==> config.mk <==
export PLATFORM = ihp-sg13g2
export DESIGN_NAME = spi_slave_fsm
export DESIGN_NICKNAME = d
export VERILOG_FILES = /design/src/rtl/spi_pkg.sv /design/src/rtl/spi_shift_reg.sv /design/src/rtl/spi_slave_fsm.sv
export SDC_FILE = /design/constraint.sdc
export NUM_CORES = 1
export LEC_CHECK = 0
export ABC_AREA = 1
export BUFFER_PORTS_ARGS = -buffer_cell sg13g2_buf_2
export CORE_MARGIN = 25
export CORE_UTILIZATION = 50
export DETAILED_ROUTE_END_ITERATION = 10
export PLACE_DENSITY_LB_ADDON = 0.08
export SLEW_MARGIN = 30
export SYNTH_ARGS = -nofsm -noshare
export SYNTH_HDL_FRONTEND = slang
export SYNTH_SLANG_ARGS = --single-unit
export TNS_END_PERCENT = 50
==> constraint.sdc <==
create_clock -name clk -period 1.2 [get_ports clk]
set_input_delay 0.06 -clock clk [delete_from_list [all_inputs] [get_ports clk]]
set_output_delay 0.06 -clock clk [all_outputs]
set_load 0.02 [all_outputs]
==> src/rtl/spi_pkg.sv <==
// Package spi_pkg: state encoding and default frame geometry shared by the SPI slave engine.
// Imported by spi_slave_fsm; the optional MISO tri-state enable lives in the top (SPI_MISO_BUFE_EN).
package spi_pkg;

   localparam int   SPI_ADDR_W  = 7;
   localparam int   SPI_DATA_W  = 8;
   localparam logic SPI_RW_READ = 1'b1;

   typedef enum logic [2:0] {
      IDLE,
      GET_ADDR,
      READ_REQ,
      READ_WAIT,
      READ_SHIFT,
      WRITE_DATA,
      WRITE_STB,
      DONE
   } spi_state_t;

   function automatic int spi_max(input int a, input int b);
      return (a > b) ? a : b;
   endfunction

endpackage

==> src/rtl/spi_shift_reg.sv <==
// Generic MSB-first shift register with parallel load; parallel load takes priority over shifting.
// Used once for the receive path (header, then data) and once for the transmit path.
module spi_shift_reg #(
   parameter int WIDTH = 8
) (
   input  logic             clk,
   input  logic             reset,
   input  logic             serial_in,
   input  logic             shift_en,
   input  logic             parallel_load,
   input  logic [WIDTH-1:0] parallel_in,
   output logic [WIDTH-1:0] parallel_out,
   output logic             serial_out
);

   logic [WIDTH-1:0] data_q;

   always_ff @(posedge clk) begin
      if (reset) begin
         data_q <= '0;
      end else if (parallel_load) begin
         data_q <= parallel_in;
      end else if (shift_en) begin
         data_q <= {data_q[WIDTH-2:0], serial_in};
      end
   end

   assign parallel_out = data_q;
   assign serial_out   = data_q[WIDTH-1];

endmodule

==> src/rtl/spi_slave_fsm.sv <==
// SPI mode-0 slave protocol engine running entirely in the system clock domain on conditioned SCLK edge pulses.
// Optional macro SPI_MISO_BUFE_EN adds a miso_bufe output used to tri-state MISO at the top level.
module spi_slave_fsm
   import spi_pkg::*;
#(
   parameter int ADDR_WIDTH = SPI_ADDR_W,
   parameter int DATA_WIDTH = SPI_DATA_W
) (
   input  logic                  clk,
   input  logic                  reset,
   input  logic                  cs_n,
   input  logic                  mosi,
   input  logic                  sclk_posedge,
   input  logic                  sclk_negedge,
   input  logic [DATA_WIDTH-1:0] mem_rdata,
   output logic [ADDR_WIDTH-1:0] mem_addr,
   output logic [DATA_WIDTH-1:0] mem_wdata,
   output logic                  mem_we,
   output logic                  mem_re,
   output logic                  miso,
   output logic                  busy
`ifdef SPI_MISO_BUFE_EN
   ,
   output logic                  miso_bufe
`endif
);

   localparam int RX_W  = spi_max(ADDR_WIDTH + 1, DATA_WIDTH);
   localparam int CNT_W = $clog2(RX_W + 1);
   localparam logic [CNT_W-1:0] ADDR_LAST = CNT_W'(ADDR_WIDTH);
   localparam logic [CNT_W-1:0] DATA_LAST = CNT_W'(DATA_WIDTH - 1);

   spi_state_t       state, next_state;
   logic [CNT_W-1:0] cnt, cnt_next;
   logic             read_flag, read_flag_next;
   logic             rx_shift, tx_load, tx_shift, miso_upd;
   logic             addr_load, wdata_load, mem_we_c, mem_re_c;
   logic [RX_W-1:0]  rx_q, rx_next;
   logic             rx_serial;
   logic [DATA_WIDTH-1:0] tx_q;
   logic             tx_msb;
   logic             unused_bits;

   spi_shift_reg #(.WIDTH(RX_W)) u_rx (
      .clk           (clk),
      .reset         (reset),
      .serial_in     (mosi),
      .shift_en      (rx_shift),
      .parallel_load (1'b0),
      .parallel_in   ({RX_W{1'b0}}),
      .parallel_out  (rx_q),
      .serial_out    (rx_serial)
   );

   spi_shift_reg #(.WIDTH(DATA_WIDTH)) u_tx (
      .clk           (clk),
      .reset         (reset),
      .serial_in     (1'b0),
      .shift_en      (tx_shift),
      .parallel_load (tx_load),
      .parallel_in   (mem_rdata),
      .parallel_out  (tx_q),
      .serial_out    (tx_msb)
   );

   // Value the rx register takes on this posedge, so the last bit can be latched in the same cycle
   assign rx_next     = {rx_q[RX_W-2:0], mosi};
   assign unused_bits = ^{rx_serial, rx_q[RX_W-1], rx_next, tx_q};

   always_comb begin
      next_state     = state;
      cnt_next       = cnt;
      read_flag_next = read_flag;
      rx_shift       = 1'b0;
      tx_load        = 1'b0;
      tx_shift       = 1'b0;
      miso_upd       = 1'b0;
      addr_load      = 1'b0;
      wdata_load     = 1'b0;
      mem_we_c       = 1'b0;
      mem_re_c       = 1'b0;
      if (cs_n) begin
         next_state     = IDLE;
         cnt_next       = '0;
         read_flag_next = 1'b0;
      end else begin
         case (state)
            IDLE: next_state = GET_ADDR;
            GET_ADDR: begin
               if (sclk_posedge) begin
                  rx_shift = 1'b1;
                  if (cnt == ADDR_LAST) begin
                     addr_load = 1'b1;
                     cnt_next  = '0;
                     if (mosi == SPI_RW_READ) begin
                        next_state     = READ_REQ;
                        read_flag_next = 1'b1;
                     end else begin
                        next_state = WRITE_DATA;
                     end
                  end else begin
                     cnt_next = cnt + CNT_W'(1);
                  end
               end
            end
            READ_REQ: begin
               mem_re_c   = 1'b1;
               next_state = READ_WAIT;
            end
            READ_WAIT: begin
               tx_load    = 1'b1;
               next_state = READ_SHIFT;
            end
            // A negedge coinciding with a posedge is dropped
            READ_SHIFT: begin
               if (sclk_negedge && !sclk_posedge) begin
                  tx_shift = 1'b1;
                  miso_upd = 1'b1;
                  if (cnt == DATA_LAST) begin
                     cnt_next   = '0;
                     next_state = DONE;
                  end else begin
                     cnt_next = cnt + CNT_W'(1);
                  end
               end
            end
            WRITE_DATA: begin
               if (sclk_posedge) begin
                  rx_shift = 1'b1;
                  if (cnt == DATA_LAST) begin
                     wdata_load = 1'b1;
                     cnt_next   = '0;
                     next_state = WRITE_STB;
                  end else begin
                     cnt_next = cnt + CNT_W'(1);
                  end
               end
            end
            WRITE_STB: begin
               mem_we_c   = 1'b1;
               next_state = DONE;
            end
            DONE: next_state = DONE;
            default: next_state = IDLE;
         endcase
      end
   end

`ifndef SPI_MISO_BUFE_EN
   logic read_phase_next;
   assign read_phase_next = (next_state == READ_SHIFT) || ((next_state == DONE) && read_flag_next);
`endif

   always_ff @(posedge clk) begin
      if (reset) begin
         state     <= IDLE;
         cnt       <= '0;
         read_flag <= 1'b0;
         mem_addr  <= '0;
         mem_wdata <= '0;
         miso      <= 1'b0;
      end else begin
         state     <= next_state;
         cnt       <= cnt_next;
         read_flag <= read_flag_next;
         if (addr_load) begin
            mem_addr <= rx_next[ADDR_WIDTH:1];
         end
         if (wdata_load) begin
            mem_wdata <= rx_next[DATA_WIDTH-1:0];
         end
         // Without an external tri-state the line is parked low outside the read phase
         if (miso_upd) begin
            miso <= tx_msb;
         end
`ifndef SPI_MISO_BUFE_EN
         else if (!read_phase_next) begin
            miso <= 1'b0;
         end
`endif
      end
   end

   assign mem_we = mem_we_c & ~reset;
   assign mem_re = mem_re_c & ~reset;
   assign busy   = (state != IDLE);

`ifdef SPI_MISO_BUFE_EN
   assign miso_bufe = ~cs_n & ~reset & ((state == READ_SHIFT) || ((state == DONE) && read_flag));
`endif

endmodule

==> metrics.sh, run 1 <==
STATUS='finished clean'
DIE-WIDTH_UM=134
YOSYS_WARNINGS=1
RSZ_0062_RAISED_AFTER_GLOBAL_ROUTING='true'
CTS-HTREE-LEVELS=3
WORST_PATH_MOST_REPEATED_CELL='sg13g2_nand2_2'
WORSTPATHARRIVAL_NS=1.25
ROUTED_WIRELENGTH_UM=5880
POWER.IR.VDD_WORST_uV=4380
STARTING_DENSITY_OF_THE_CORE_PCT=53.4
LAYOUT-DRIVE-GT1-SHARE_PCT=21.4
POWER_mW=2.42
CORE_AREA_SQ_UM=6590
SYNTH-XOR-AREA-SHARE_PCT=0
HP-CLASS='in2reg'
LAYOUT.CELLS.MOST_COMMON_LIST='sg13g2_inv_1, sg13g2_tiehi, sg13g2_a21oi_1, sg13g2_dfrbpq_1, sg13g2_buf_2'
SLEW_VIOL_FINAL=0
CLK_TRANSITION_REPORTED_PATHS_NS=0.04
VIAS_PER_CELL=4.95
CRITICAL_PATH.CELL_CHAIN='inv_2 > nand2_2 > nor3_2 > nand3_1 > nand2_1 > nand2_2 > nand2_2 > nor2_2 > nor2b_2 > nand2_2 > nand2_2 > nor2b_2'
GR-MAX-USAGE-LAYER='Metal2'
YOSYSUNIQUECELLTYPES=26
FINAL.SETUP.WORST_SLACK_NS=0.0541
FINALSETUPVIOLATIONS=0
GLOBAL_ROUTE.OVERFLOW_TOTAL=0
PLACED_CELLS=309
DP_SLACK_NS=0.0498
CP_SLOWEST_CELL='sg13g2_dfrbpq_1'
DETAIL-ROUTE-ANTENNA-NETS=0
GRTUSAGEMETAL4_PCT=0
CTS.PATH.MAX_BUFFERS=2
IO_BUFFERS=32
TNS_SETUP_NS=0
YS_FF_LATCH=39
IO-PIN-COUNT=33
POSTLAYOUTCOREUTIL_PCT=66.1
WHS_NS=0.0409
ROUTE.DETAILED.WL_PER_INST_UM=18.0
MAX_SLEW_MARGIN_PCT=92.8
GR-USAGE-METAL2_PCT=11.8
N_ANTENNA_CELL=0
SYN_INST=232
YOSYS.AREA_SHARE.SIMPLE_PCT=17.1
CLOCK_SINKS=39
YOSYSSEQAREASHARE_PCT=54.3
ROUTE.VIAS.TOTAL=1619
SYN2LAYOUT_AREA_GROWTH_PCT=23.9
CTS_MADE_BUFFERS=9
FINAL_CELL_COUNT_NO_FILL=327
FMAX_MHz=873
POWER_DENSITY_nW_PER_UM2=556
SYNTHESIS.AREA_SQ_UM=3520
TIMING.FINAL.CRIT_PERIOD_NS=1.15
FIRST_GLOBAL_VIAS=1631
TRACK_USAGE_PCT=4.80
TAPCELLCOUNT=0
SYNTH_COMPOUND_AREA_SHARE_PCT=17.3
DETAIL_ROUTE.FIRST_PASS.ITERATIONS=4
WORSTSETUPENDPOINTTYPE='register'
CRITICAL_PATH.MAX_STAGE_DELAY_NS=0.18
GRT_MAX_DEGREE=9
CLOCK-ROOT-BUFFER='sg13g2_buf_4'
POST-DP-HPWL_UM=4610
CRITICALPATHCATEGORY='reg2reg'
WORST_PIN_SLEW_NS=0.180
GRT_ANTENNA_BEFORE_REPAIR=0
MOSTFREQUENTLAYOUTCELL='sg13g2_inv_1'
TIMING.FINAL.HOLD_VIOLATIONS=0
DRV_FANOUT=0
SYNTH_COMB_AREA_LEADER='compound AO/OA/AOI/OAI gates'
POWER.LEAKAGE_nW=150
TIMING.CRITICAL_PATH.REQUIRED_NS=1.31
PLACEMENTROWS=21
FINALNETCOUNT=342
PLACED_AREA_SQ_UM=4120
DETAIL_ROUTE.ITER0.VIOLATIONS=129
GLOBAL_ROUTE.USAGE.METAL3_PCT=7.85
TIMING.FINAL.CRIT_SHARE_PCT=95.5
LAYOUT_SKEW_NS=0.00531
POST-ROUTE-CELL-AREA_SQ_UM=4360
CLOCK_LATENCY_NS=0.22
CTS_TREE='done'
GRT_FIRST_PASS_WIRELENGTH_UM=9470
SYNTHMUXAREASHARE_PCT=1.03
ROUTE.DETAILED.DRC=0
CAP_VIOL_MAX_COUNT=0
GLOBAL_PLACEMENT_ROUTABILITY_CONGESTION=0.481
AVGSYNTHCELLAREA_SQ_UM=15.2
FP.DIEH_UM=134
FLOORPLAN.DIE_AREA_SQ_UM=17900
CRITICAL_PATH.STARTPOINT_TYPE='register'
TIMING.CRITICAL_PATH.FANOUT_MAX=5
==> area by class of cell <==
cell class	instances	area [sq um]
multi-input cells	137	1260
fillers	383	2230
repair buffers	58	508
clock inverters	1	5.44
tie cells	39	283
flip-flops and latches	39	1920
clock buffers	9	131
inverters	44	252
==> worst max-delay path: cells and delay by family, from the launching register on <==
kind | cells | cell delay (ns)
AND/OR/NAND/NOR | 11 | 0.82
flip-flops | 1 | 0.18
buffers and inverters | 1 | 0.03
==> state kept, by name (all words and copies together), names as in the netlist <==
name,count
u_tx.parallel_out,8
mem_wdata,8
u_rx.parallel_out,7
cnt,4
read_flag,1
state,3
mem_addr,7
miso,1
==> layer usage <==
| metal | up-vias | part of all wire (%) | wire (um) |
|---|---|---|---|
| Metal1 | 924 | - | - |
| Metal2 | 683 | 51 | 3010 |
| Metal3 | 12 | 47 | 2760 |
| Metal4 | 0 | 1.8 | 107 |
| Metal5 | - | 0 | 0 |
==> final timing paths <==
path                            depth (start not counted)  slack (ns)         start                   end
worst min register to register                          2        0.27        cnt[3]                cnt[3]
worst min-delay path                                    3        0.04  mem_rdata[0]  u_tx.parallel_out[0]
worst max register to register                         12        0.05        cnt[3]                  miso
worst max-delay path                                   12        0.05        cnt[3]                  miso
==> repair_timing <==
item / in CTS / in global routing
hold buffers: 1 / 0
setup endpoints to repair: 0 / 22
gates resized for setup: 0 / 12
setup buffers: 0 / 7
hold endpoints to repair: 2 / 0
==> synthesized netlist by cell type <==
library cell     count  area share (%)
sg13g2_inv_1        41             6.3
sg13g2_dfrbpq_1     39              54
sg13g2_a21oi_1      36             9.3
sg13g2_o21ai_1      27             7.0
sg13g2_nor2_1       20             4.1
sg13g2_nand2_1      15             3.1
sg13g2_nand3_1       8             2.1
sg13g2_buf_1         7             1.4
sg13g2_nand2_2       6             1.9
sg13g2_nor2b_1       5             1.3
sg13g2_nor3_1        4             1.0
sg13g2_and2_1        3            0.77
sg13g2_a21o_1        2            0.72
sg13g2_buf_2         2            0.52
sg13g2_inv_2         2            0.41
sg13g2_mux2_1        2             1.0
sg13g2_nor2b_2       2            0.72
sg13g2_nor3_2        2            0.93
sg13g2_nor4_1        2            0.62
sg13g2_a22oi_1       1            0.31
sg13g2_buf_4         1            0.41
sg13g2_buf_8         1            0.67
sg13g2_inv_4         1            0.31
sg13g2_nand4_1       1            0.31
sg13g2_nor2_2        1            0.31
sg13g2_tiehi         1            0.21
==> logic make-up after synthesis <==
kind of cell,after synthesis
buffers and inverters,55
and+or+nand+nor,69
AOI/OAI and AO/OA,66
other,1
DFF,39
muxes,2
==> report_power, final <==
group	internal [mW]	switching (mW)
logic	0.0308	0.0584
registers	1.77	0.00705
clock network	0.277	0.283
total	2.08	0.349
(Power assumes the default switching activity.)
==> run 2: changes to the inputs <==
==> constraint.sdc (replaced) <==
create_clock -name clk -period 1.4 [get_ports clk]
set_input_delay 0.07 -clock clk [delete_from_list [all_inputs] [get_ports clk]]
set_output_delay 0.07 -clock clk [all_outputs]
set_load 0.02 [all_outputs]
==> run 2 against run 1 <==
Core utilization is 1.8 points lower. Wire length is 2.1% lower. Flip-flop and latch count stayed put. Combinational power is 17% lower. Via count is 3.1% lower. Global-route usage is 0.12 points higher. Clock power is 14% lower. Hold slack worse by 0.0039 ns. Clock skew hardly changed. Critical path depth is 1 lower. First-iteration DRC count is 45% lower. Total power is 14% lower. Critical path type unchanged. Largest cell class unchanged.
==> metrics.sh, run 2 (same netlist as run 1, synthesis figures left out) <==
STATUS='finished clean'
DETAIL_ROUTE.ITER0.VIOLATIONS=71  # -45%
LAYOUT.CELLS.MOST_COMMON_LIST='sg13g2_inv_1, sg13g2_dfrbpq_1, sg13g2_tiehi'
CAP_VIOL_MAX_COUNT=0  # unchanged
LAYOUT_SKEW_NS=0.00488  # -0.000424 ns
GRT_FIRST_PASS_WIRELENGTH_UM=9740  # +2.9%
FINALSETUPVIOLATIONS=0  # unchanged
REGAREA_SQ_UM=1910  # -0.28%
MOSTFREQUENTLAYOUTCELL='sg13g2_inv_1'
CTS-HTREE-LEVELS=3  # unchanged
DRV_FANOUT=0  # unchanged
TIMING.FINAL.CRIT_SHARE_PCT=85.4  # -10 points
RSZ_0062_RAISED_AFTER_GLOBAL_ROUTING='false'
IO_BUFFERS=32  # unchanged
CRITICAL_PATH.STARTPOINT_TYPE='register'
CRITICAL_PATH.MAX_STAGE_DELAY_NS=0.25  # +0.07 ns
TNS_SETUP_NS=0  # unchanged
GLOBAL_PLACEMENT_ROUTABILITY_CONGESTION=0.481  # about the same
CRITICAL_PATH_STARTPOINT='state[0]'
CLOCK_LATENCY_NS=0.23  # about the same
REG2REG_TO='miso'
TIMING.CRITICAL_PATH.FANOUT_MAX=7  # +2
CRITICALPATHCATEGORY='reg2reg'
FIRST_GLOBAL_VIAS=1673  # +2.6%
CLOCK_SINKS=39  # unchanged
IO-PIN-COUNT=33  # unchanged
POWER.LEAKAGE_nW=163  # +8.2%
SLEW_VIOL_FINAL=0  # unchanged
TRACK_USAGE_PCT=4.92  # +0.12 points
FP.DIEH_UM=134  # unchanged
ROUTED_WIRELENGTH_UM=5760  # -2.1%
POWER.IR.VDD_WORST_uV=8060  # +84%
FILL_CELL_TOTAL_OF_THE_FINISHED_LAYOUT=358  # -6.5%
TIMING.CRITICAL_PATH.REQUIRED_NS=1.51  # +0.20 ns
DETAIL_ROUTE.WIRELENGTH.METAL2_UM=3120  # +3.5%
FF2FF_PATH_DEPTH=11  # -1
GRT_ANTENNA_BEFORE_REPAIR=0  # unchanged
DETAIL_ROUTE.FIRST_PASS.ITERATIONS=4  # unchanged
CORE_AREA_SQ_UM=6590  # unchanged
CP_SLOWEST_CELL='sg13g2_dfrbpq_1'
DETAIL-ROUTE-ANTENNA-NETS=0  # unchanged
MULTI_INPUT_COMB_AREA_SQ_UM=1250  # -1.4%
CRIT-REG2REG-LAUNCH='state[0]'
CLOCK-ROOT-BUFFER='sg13g2_buf_4'
WHS_NS=0.0370  # -0.00385 ns
STARTING_DENSITY_OF_THE_CORE_PCT=53.4  # unchanged
FMAX_MHz=836  # -4.2%
WORSTPATHARRIVAL_NS=1.31  # +0.06 ns
ROUTE.DETAILED.WL_PER_INST_UM=18.2  # +1.0%
DIE-WIDTH_UM=134  # unchanged
POST-DP-HPWL_UM=4660  # +1.1%
POWER_DENSITY_nW_PER_UM2=490  # -12%
TIMING.FINAL.HOLD_VIOLATIONS=0  # unchanged
WORSTSETUPENDPOINTTYPE='register'
CRITICAL_PATH.CELL_CHAIN='nand2_2 > nor2_1 > nand3_1 > nand2_1 > nand2_2 > nand2_2 > nor2_2 > nor2b_2 > nand2_1 > nand2_1 > nor2b_2'
LAYOUT-DRIVE-GT1-SHARE_PCT=18.0  # -3.4 points
GLOBAL_ROUTE.OVERFLOW_TOTAL=0  # unchanged
SYN2LAYOUT_AREA_GROWTH_PCT=20.6
ROUTE.VIAS.TOTAL=1569  # -3.1%
CRIT_END='miso'
TIMING.FINAL.CRIT_PERIOD_NS=1.20  # +0.0498 ns
GRT_MAX_DEGREE=9  # unchanged
CTS_TREE='done'
CTS_MADE_BUFFERS=9  # unchanged
FINALNETCOUNT=332  # -2.9%
PLACEMENTROWS=21  # unchanged
POST-CTS-SETUP-BUFFER-COUNT=0  # unchanged
MAX_SLEW_MARGIN_PCT=87.7  # -5.1 points
TAPCELLCOUNT=0  # unchanged
SETUP.REG_TO_REG.WORST_SLACK_NS=0.20  # +0.15 ns
N_ANTENNA_CELL=0  # unchanged
METAL3WIRELENGTH_UM=2620  # -4.9%
VIAS_PER_CELL=4.95  # about the same
CLK_TRANSITION_REPORTED_PATHS_NS=0.04  # about the same
ROUTE.DETAILED.DRC=0  # unchanged
WORST_PIN_SLEW_NS=0.309  # +0.129 ns
CTS.PATH.MAX_BUFFERS=2  # unchanged
METAL4WIRELENGTH_UM=17  # -84%
HP-CLASS='in2reg'
FLOORPLAN.DIE_AREA_SQ_UM=17900  # unchanged
[run 2: changes by cell type in the layout (fill, tap and decap cells not counted), moves of 3 or more]
cell             before  now
sg13g2_buf_1         20   13
sg13g2_dfrbpq_1      36   39
sg13g2_dfrbpq_2       3    0
sg13g2_nand2_1       10   15
sg13g2_nand2_2       11    6
[run 2: metrics by stage]
step	instances	cell area, sq um	util, %	total power [mW]	setup slack, ns
global route	317	4240	64.4	2.15	0.0335
global placement	306	4090	62.1	1.61	0.223
floorplan	270	3800	-	1.58	0.351
detailed placement	306	4090	62.1	1.61	0.223
CTS	316	4230	64.1	2.09	0.200
finish	317	4240	64.4	2.08	0.204
[run 2: cell type report]
class	count	share of cell area (%)
sequential	39	45.0
multi-input combinational	137	29.4
timing repair buffer	48	9.88
tie	39	6.67
inverter	44	5.86
clock buffer	9	3.08
clock inverter	1	0.128
[run 2: how the worst min path moves through the flow]
| stage | start | endpoint | slack, ns | depth (start not counted) |
|---|---|---|---|---|
| floorplan | mem_rdata[0] | u_tx.parallel_out[0] | 0.20 | 2 |
| global placement | reset | state[2] | 0.24 | 2 |
| global route | mem_rdata[0] | u_tx.parallel_out[0] | 0.03 | 3 |
| finish | mem_rdata[0] | u_tx.parallel_out[0] | 0.04 | 3 |
| detailed placement | reset | state[0] | 0.25 | 2 |
| CTS | reset | state[0] | 0.001 | 2 |
[run 2: critical path, delay by kind of cell (launching register included)]
family        cells  cell delay [ns]
simple gates     11             0.83
flops             1             0.25
[run 2: what timing repair did]
action,CTS,global route
hold buffers,0,1
endpoints found under the hold margin,0,3
setup endpoints to repair,0,0
gates resized for setup,0,0
[run 2: where the power goes]
part | internal, mW | switching [mW]
registers | 1.51 | 0.00660
logic | 0.0249 | 0.0493
clock network | 0.237 | 0.246
[run 2: metal layers]
metal	part of all wire [%]	vias up	global-route usage (%)
Metal4	0.30	0	0
Metal2	54	656	12.5
Metal5	0	-	0
Metal1	-	907	-
Metal3	46	6	7.75
